## src/rtl/hdmux_pkg.sv

```systemverilog
// Shared types and helpers for the hdmux_nb_sync clocked multiplexer.
package hdmux_pkg;

  typedef enum logic [1:0] {
    IDLE   = 2'd0,
    BLANK  = 2'd1,
    SWITCH = 2'd2
  } state_t;

  localparam int BLANK_W = 4;

  // Select width: clog2 of the channel count, never narrower than one bit.
  function automatic int sel_w(input int n);
    return (n <= 2) ? 1 : $clog2(n);
  endfunction

endpackage

```

## src/rtl/hdmux_nb_core.sv

```systemverilog
// Combinational N:1 WIDTH-bit channel select with optional park override and inversion.
// HDMUX_PARITY_EN exposes the uninverted selected word for the parity bit.
module hdmux_nb_core
  import hdmux_pkg::*;
#(
  parameter int N = 4,
  parameter int WIDTH = 1,
  parameter int INV = 1,
  parameter logic [WIDTH-1:0] PARK_VAL = '0,
  parameter int SW = sel_w(N)
) (
  input  logic [N*WIDTH-1:0] a,
  input  logic [SW-1:0]      sel,
  input  logic               park,
`ifdef HDMUX_PARITY_EN
  output logic [WIDTH-1:0]   raw,
`endif
  output logic [WIDTH-1:0]   z
);

  logic [WIDTH-1:0] data;

  always_comb begin
    data = '0;
    for (int k = 0; k < N; k++) begin
      if (sel == SW'(k)) data = a[k*WIDTH +: WIDTH];
    end
    if (park) data = PARK_VAL;
  end

`ifdef HDMUX_PARITY_EN
  assign raw = data;
`endif
  assign z = (INV != 0) ? ~data : data;

endmodule

```

## src/rtl/hdmux_nb_sync.sv

```systemverilog
// N-channel registered mux with break-before-make select switching.
// Optional parity output ZP when HDMUX_PARITY_EN is defined.
module hdmux_nb_sync
  import hdmux_pkg::*;
#(
  parameter int N = 4,
  parameter int WIDTH = 1,
  parameter int BLANK_CYC = 1,
  parameter int INV = 1,
  parameter logic [WIDTH-1:0] PARK_VAL = '0,
  localparam int SW = sel_w(N)
) (
  input  logic               CK,
  input  logic               RN,
  input  logic [N*WIDTH-1:0] A,
  input  logic [SW-1:0]      SL,
  input  logic               SL_REQ,
  output logic               SL_ACK,
  output logic               BUSY,
  output logic               VLD,
  output logic [WIDTH-1:0]   Z,
`ifdef HDMUX_PARITY_EN
  output logic               ZP,
`endif
  output logic [1:0]         dbg_state
);

  localparam logic [WIDTH-1:0] PARK_Z = (INV != 0) ? ~PARK_VAL : PARK_VAL;

  state_t             state;
  logic [SW-1:0]      cur_sel;
  logic [SW-1:0]      nxt_sel;
  logic [BLANK_W-1:0] cnt;
  logic [SW-1:0]      mux_sel;
  logic [WIDTH-1:0]   z_next;
`ifdef HDMUX_PARITY_EN
  logic [WIDTH-1:0]   raw;
`endif

  // The switching cycle already drives the new channel so it is live when ACK is.
  assign mux_sel   = (state == SWITCH) ? nxt_sel : cur_sel;
  assign dbg_state = state;

  hdmux_nb_core #(
    .N(N), .WIDTH(WIDTH), .INV(INV), .PARK_VAL(PARK_VAL), .SW(SW)
  ) u_core (
    .a(A),
    .sel(mux_sel),
    .park(state == BLANK),
`ifdef HDMUX_PARITY_EN
    .raw(raw),
`endif
    .z(z_next)
  );

  // Handshake: SL/SL_REQ are sampled only while BUSY=0; the requester holds
  // SL_REQ until SL_ACK, which pulses for one cycle once the target is live on Z.
  always_ff @(posedge CK or negedge RN) begin
    if (!RN) begin
      state   <= IDLE;
      cur_sel <= '0;
      nxt_sel <= '0;
      cnt     <= '0;
      Z       <= PARK_Z;
      VLD     <= 1'b0;
      BUSY    <= 1'b0;
      SL_ACK  <= 1'b0;
`ifdef HDMUX_PARITY_EN
      ZP      <= ^PARK_VAL;
`endif
    end else begin
      Z      <= z_next;
      SL_ACK <= 1'b0;
`ifdef HDMUX_PARITY_EN
      ZP     <= ^raw;
`endif
      case (state)
        IDLE: begin
          VLD <= 1'b1;
          if (SL_REQ && (32'(SL) < N)) begin
            if (SL == cur_sel) begin
              SL_ACK <= 1'b1;
            end else begin
              nxt_sel <= SL;
              BUSY    <= 1'b1;
              if (BLANK_CYC > 0) begin
                state <= BLANK;
                cnt   <= BLANK_W'(BLANK_CYC - 1);
              end else begin
                state <= SWITCH;
              end
            end
          end
        end
        BLANK: begin
          VLD <= 1'b0;
          if (cnt == '0) state <= SWITCH;
          else           cnt   <= cnt - 1'b1;
        end
        SWITCH: begin
          VLD     <= 1'b1;
          SL_ACK  <= 1'b1;
          BUSY    <= 1'b0;
          cur_sel <= nxt_sel;
          state   <= IDLE;
        end
        default: state <= IDLE;
      endcase
    end
  end

endmodule

```

## config.mk

```make
export PLATFORM = asap7
export DESIGN_NAME = hdmux_nb_sync
export DESIGN_NICKNAME = d
export VERILOG_FILES = /design/src/rtl/hdmux_pkg.sv /design/src/rtl/hdmux_nb_core.sv /design/src/rtl/hdmux_nb_sync.sv
export SDC_FILE = /design/constraint.sdc
export NUM_CORES = 1
export LEC_CHECK = 0
export BUFFER_PORTS_ARGS = -buffer_cell BUFx2_ASAP7_75t_R
export CAP_MARGIN = 10
export CORE_ASPECT_RATIO = 1.5
export CORE_MARGIN = 2.5
export CORE_UTILIZATION = 35
export CORNER = BC
export CTS_CLUSTER_DIAMETER = 20
export DETAILED_ROUTE_END_ITERATION = 8
export PLACE_DENSITY = 0.62
export SLEW_MARGIN = 20
export SYNTH_ARGS = -nofsm -noshare
export SYNTH_HDL_FRONTEND = slang
export SYNTH_HIERARCHICAL = 1
export SYNTH_MINIMUM_KEEP_SIZE = 0
export SYNTH_SLANG_ARGS = --single-unit
```

## constraint.sdc

```tcl
# times in ps, capacitances in fF
create_clock -name CK -period 490 [get_ports CK]
set_input_delay 24.5 -clock CK [delete_from_list [all_inputs] [get_ports CK]]
set_output_delay 24.5 -clock CK [all_outputs]
set_load 0.5 [all_outputs]
```

==> flow_summary.json, run 1 <==
{
  "routed-wl-m3_um": 102,
  "ant_nets": 0,
  "critPathMaxFanout": 7,
  "die-area_sq_um": 114,
  "yosysWarnings": 33,
  "initial_utilization_pct": 37.6,
  "clockBufferDepth": 2,
  "slew_headroom_pct": 80.3,
  "wirelength_m2_um": 61,
  "first_global_vias": 699,
  "grt_start_max_net_pins": 15,
  "syn-instance-count": 74,
  "clock_latency_ps": 31,
  "p_leak_nw": 6.52,
  "min_period_ps": 178,
  "cts_resized": 0,
  "viasPerCell": 4.64,
  "crit_buf_inv": 1,
  "syn-cell-area_sq_um": 11.1,
  "power_density_nw_per_um2": 12900,
  "wl_um": 203,
  "cp-end-kind": "register",
  "cts_hold_buf": 1,
  "cp_common_cell": "NAND2x1",
  "syn_to_final_growth_pct": 26.2,
  "min_period_over_period_pct": 36.4,
  "synth_cell_types": 22,
  "crit_cells": 6,
  "rsz0062_at_grt": "no",
  "drt-pass1-iter-count": 2,
  "fin_ws_ps": 312,
  "path_clk_slew_ps": 19,
  "num_vias": 696,
  "wl_per_cell_um": 1.35,
  "pre_cts_ws_ps": 314,
  "synth_sequential_area_ratio_pct": 48.0,
  "reg2reg_depth": 6,
  "cp_cell_sequence": "INVx2 > NAND2x1 > AOI21x1 > NAND2x1 > OA211x2 > OR3x2",
  "critPathLaunchType": "register",
  "chipHeight_um": 11.9,
  "fin_tns_setup_ps": 0,
  "io_pins": 15,
  "finalClockSkew_ps": 2.21,
  "required_ps": 520,
  "setup_viol_count_final": 0,
  "fin_util_pct": 47.5,
  "tightest_slew_ps": 63.0,
  "hold_path.class": "input port to async pin",
  "layout.cells.non_filler": 150,
  "tritoncts": "built",
  "dp.final_hpwl_um": 171,
  "diodes": 0,
  "ys_top_cells_by_area": "DFFASRHQNx1 (48%), NAND2x1 (7.1%), AND3x1 (6.3%), OA21x2 (5.5%), BUFx6f (4.0%)",
  "r2r_end": "Z",
  "place.gp.congestion": 0.454,
  "fmax_mhz": 5610,
  "fp.dieW_um": 9.59,
  "ir_drop_uv": 3030,
  "cp_slowest_stage_delay_ps": 60,
  "synth_area_leader_cell": "DFFASRHQNx1",
  "drive_gt1_share_pct": 36.3,
  "wl_m4_um": 21,
  "postSynthAreaPerCell_sq_um": 0.149,
  "finalHoldViolations": 0,
  "rrSetupSlack_ps": 312,
  "layout.nets": 112,
  "critical_path.slowest_cell": "DFFASRHQNx1",
  "cts_setup_buffers": 0,
  "outcome": "complete, no violations",
  "grt_overflow": 0,
  "drv_slew": 0,
  "drv_cap": 0,
  "synth_top_area_share_pct": 48.0,
  "drtIter0Drc": 6,
  "port_buffers": 14,
  "rows": 24,
  "path_class": "register to register",
  "synth_seq_cells": 14,
  "cts_num_sinks": 14,
  "cts-root-buf": "BUFx2",
  "numCtsBuffers": 3,
  "dp_cells": 145,
  "cts_max_level": 1,
  "p_total_w": 0.000180,
  "cp.arrival_ps": 208,
  "critPathTopFamily": "flip-flops",
  "coreArea_sq_um": 29.4,
  "drc": 0,
  "grt_pass1_wl_um": 329,
  "grt_usage_pct": 2.41,
  "n_fill_cell": 174,
  "timing.rr.start": "dbg_state[1]"
}
==> power breakdown <==
group	total, W	internal [W]	switching (W)	leakage (nW)
logic	0.0000774	0.0000399	0.0000375	4.64
registers	0.0000713	0.0000577	0.0000136	1.59
clock network	0.0000316	0.0000174	0.0000142	0.283
total	0.000180	0.000115	0.0000653	6.52
==> metal layers <==
layer | share of wire, % | GRT usage [%]
M7 | 0 | 0
M6 | 0 | 0
M5 | 8.4 | 1.70
M4 | 10 | 1.67
M3 | 50 | 4.70
M2 | 30 | 3.83
==> through the flow <==
step           instance area (sq um)  hold WS (ps)
5_1_grt                         14.0          5.42
3_5_place_dp                    13.5          29.4
6_report                        14.0          6.30
4_1_cts                         14.0          6.59
3_3_place_gp                    13.5          29.4
2_1_floorplan                   11.6         -1.29
==> area by class of cell <==
| type | instances | area [sq um] | share of cell area, % |
|---|---|---|---|
| sequential | 14 | 5.31 | 38.0 |
| multi-input combinational | 45 | 4.68 | 33.5 |
| tap | 48 | 1.40 | 10.0 |
| timing repair buffer | 15 | 1.09 | 7.84 |
| tie | 14 | 0.612 | 4.39 |
| inverter | 10 | 0.467 | 3.34 |
| clock buffer | 4 | 0.394 | 2.82 |
==> kinds of logic after synthesis <==
logic type / after synthesis / synth area share, %
AOI/OAI and AO/OA: 16 / 15.4
xor gates and xnor gates: 2 / 3.03
DFF: 14 / 48.0
and+or+nand+nor: 27 / 23.9
buffers and inverters: 14 / 9.23
other: 1 / 0.396
==> layout by cell type, fill, tap and decap left out, types with 3 or more instances in the layout <==
cell,instances
BUFx2,18
TIEHIx1,14
INVx1,8
AOI21x1,3
NAND2x1,9
OA21x2,6
AO21x1,3
NOR2x1,3
DFFASRHQNx1,14
AND3x1,8
==> cells in the mapped netlist (all sizes together) <==
master / n
AND2: 1
AND3: 8
AND4: 2
AO21: 4
AOI21: 3
BUF: 4
DFFASRHQN: 14
INV: 10
NAND2: 10
NAND3: 1
NOR2: 3
OA21: 6
OA211: 2
OAI22: 1
OR3: 2
TIEHI: 1
XOR2: 2
==> worst max path at each step <==
stage | from | end | slack (ps)
after global placement | dbg_state[1] | Z | 318
after global routing | dbg_state[1] | Z | 307
after floorplan | dbg_state[1] | Z | 326
after CTS | dbg_state[1] | Z | 312
final | dbg_state[1] | Z | 312
after detailed placement | dbg_state[1] | Z | 314
==> sequential cells by signal, indices dropped and copies added, names as in the netlist <==
signal and flops:
dbg_state 2, Z 1, VLD 1, cnt 4, nxt_sel 2, BUSY 1, SL_ACK 1, cur_sel 2
Note: power is estimated with default switching activity, not from simulation.
==> run 2, diff against run 1 <==
==> constraint.sdc (replaced) <==
# times in ps, capacitances in fF
create_clock -name CK -period 182 [get_ports CK]
set_input_delay 9.1 -clock CK [delete_from_list [all_inputs] [get_ports CK]]
set_output_delay 9.1 -clock CK [all_outputs]
set_load 0.5 [all_outputs]
==> run 2 against run 1 <==
Wire length is 4.9% higher. Sequential share of layout area fell by 1.3 points. Critical path type unchanged. Flip-flop and latch count stayed put. Global-route usage down 0.080 points. Setup slack worse by 300 ps. Utilization rose by 1.6 points. Clock skew is 0.27 ps lower. Largest power group unchanged. Via count rose by 7.0%. Power grew to 2.8 times the previous value. Largest cell class unchanged. Combinational power rose to 3.0 times the previous value. Clock power rose to 2.7 times the previous value.
==> flow_summary.json, run 2 (synthesis results as in run 1) <==
{
  "outcome": "complete, no violations",
  "critPathLaunchType": "register",
  "numCtsBuffers": 3,
  "fin_tns_setup_ps": 0,
  "wl_per_cell_um": 1.37,
  "die-area_sq_um": 114,
  "clockBufferDepth": 2,
  "routed-wl-m3_um": 113,
  "path_clk_slew_ps": 19,
  "tightest_slew_ps": 59.4,
  "layout.nets": 118,
  "min_period_over_period_pct": 91.6,
  "switching_share_pct": 36.2,
  "cp_common_cell": "NAND2x1",
  "required_ps": 210,
  "port_buffers": 14,
  "final_cell_mix": "BUFx2 (21), DFFASRHQNx1 (14), TIEHIx1 (14), NAND2x1 (9)",
  "use_m3_pct": 5.03,
  "cp-end-kind": "register",
  "grt_pass1_wl_um": 326,
  "cts_num_sinks": 14,
  "drv_cap": 0,
  "rsz0062_at_grt": "no",
  "wl_m4_um": 17,
  "critPathMaxFanout": 8,
  "finalClockSkew_ps": 1.94,
  "fmax_mhz": 6000,
  "clock_power_share_pct": 17.1,
  "slew_headroom_pct": 81.5,
  "clock_latency_ps": 31,
  "coreArea_sq_um": 29.4,
  "syn_to_final_growth_pct": 30.6,
  "cts_max_level": 1,
  "finalHoldViolations": 0,
  "drt-pass1-iter-count": 3,
  "p_leak_nw": 7.01,
  "diodes": 0,
  "min_period_ps": 167,
  "first_global_vias": 730,
  "num_vias": 745,
  "setup_viol_count_final": 0,
  "ant_nets": 0,
  "cts-root-buf": "BUFx2",
  "fp.dieW_um": 9.59,
  "p_total_w": 0.000500,
  "switchingPower_w": 0.000181,
  "drc": 0,
  "io_pins": 15,
  "cp_cell_sequence": "NAND2x1 > AOI21x1 > NAND2x1 > OA211x2 > OR3x2",
  "largest_register_ffs": 4,
  "initial_utilization_pct": 37.6,
  "grt_busiest_layer": "M3",
  "cp.arrival_ps": 195,
  "tritoncts": "built",
  "cp_slowest_stage_delay_ps": 63,
  "viasPerCell": 4.78,
  "critical_path.slowest_cell": "DFFASRHQNx1",
  "drtIter0Drc": 16,
  "place.gp.congestion": 0.476,
  "final_common_cell": "BUFx2",
  "power_density_nw_per_um2": 34700,
  "internal_power_w": 0.000319,
  "wl_um": 213,
  "chipHeight_um": 11.9,
  "gr-usage-m4_pct": 1.13,
  "top_register": "cnt",
  "drive_gt1_share_pct": 39.8,
  "fin_util_pct": 49.1,
  "drv_slew": 0,
  "grt_start_max_net_pins": 15,
  "grt_overflow": 0,
  "wirelength_m2_um": 70,
  "path_class": "register to register",
  "rows": 24,
  "ir_drop_uv": 7540,
  "grt_usage_pct": 2.33,
  "dp.final_hpwl_um": 178,
  "use_m2_pct": 4.12,
  "combPwrFrac_pct": 45.9,
  "hold_path.class": "input port to async pin",
  "power_frac_seq_pct": 37.0,
  "cts_resized": 0
}
## run 2: area by class of cell
cell class | instances | area (sq um)
tie | 14 | 0.612
multi-input combinational | 45 | 4.68
timing repair buffer | 21 | 1.57
inverter | 10 | 0.467
tap | 48 | 1.40
clock buffer | 4 | 0.394
sequential | 14 | 5.31
fill | 181 | 15.0
## run 2: metrics by stage
stage               area [sq um]  hold WS (ps)  worst slack (ps)  std cells
floorplan                   11.6         -16.7              17.5         87
global placement            13.7          13.9              22.7        148
detailed placement          13.7          13.8              19.6        148
CTS                         14.4          2.76              16.6        156
global route                14.4          2.25              10.8        156
finish                      14.4          2.02              15.4        156
## run 2: final timing paths
kind	start	to	slack [ps]	cells after the start
min reg2reg	VLD	VLD	46	2
max in group asynchronous	RN	Z	153	3
max reg2reg	dbg_state[0]	Z	15	5
max	dbg_state[0]	Z	15	5
min in group CK	SL_REQ	SL_ACK	3	3
min	RN	cnt[3]	2	3
## run 2: power groups by stage
stage / combinational, W / clock, W / sequential (W)
global route: 0.000243 / 0.0000894 / 0.000188
global placement: 0.000229 / 0 / 0.000188
CTS: 0.000233 / 0.0000855 / 0.000186
floorplan: 0.000190 / 0 / 0.000183
detailed placement: 0.000231 / 0 / 0.000189
finish: 0.000230 / 0.0000858 / 0.000185
## run 2: worst max-delay path, delay by kind of cell (launching register included)
kind	cells	cell delay [ps]
AO/OA/AOI/OAI	2	48
flip-flops	1	63
AND/OR/NAND/NOR	3	51
## run 2: timing repair
action                     4_1_cts  5_1_grt
setup endpoints to repair        0        0
setup buffers                    0        0
hold buffers                     4        0
hold endpoints to repair        16        0
## run 2: metal layers
metal  up-vias  part of all wire, %
M3          35                   53
M7           -                    0
M2         409                   33
M6           0                    0
M5           0                  5.2
M1         292                    -
M4           9                  8.0
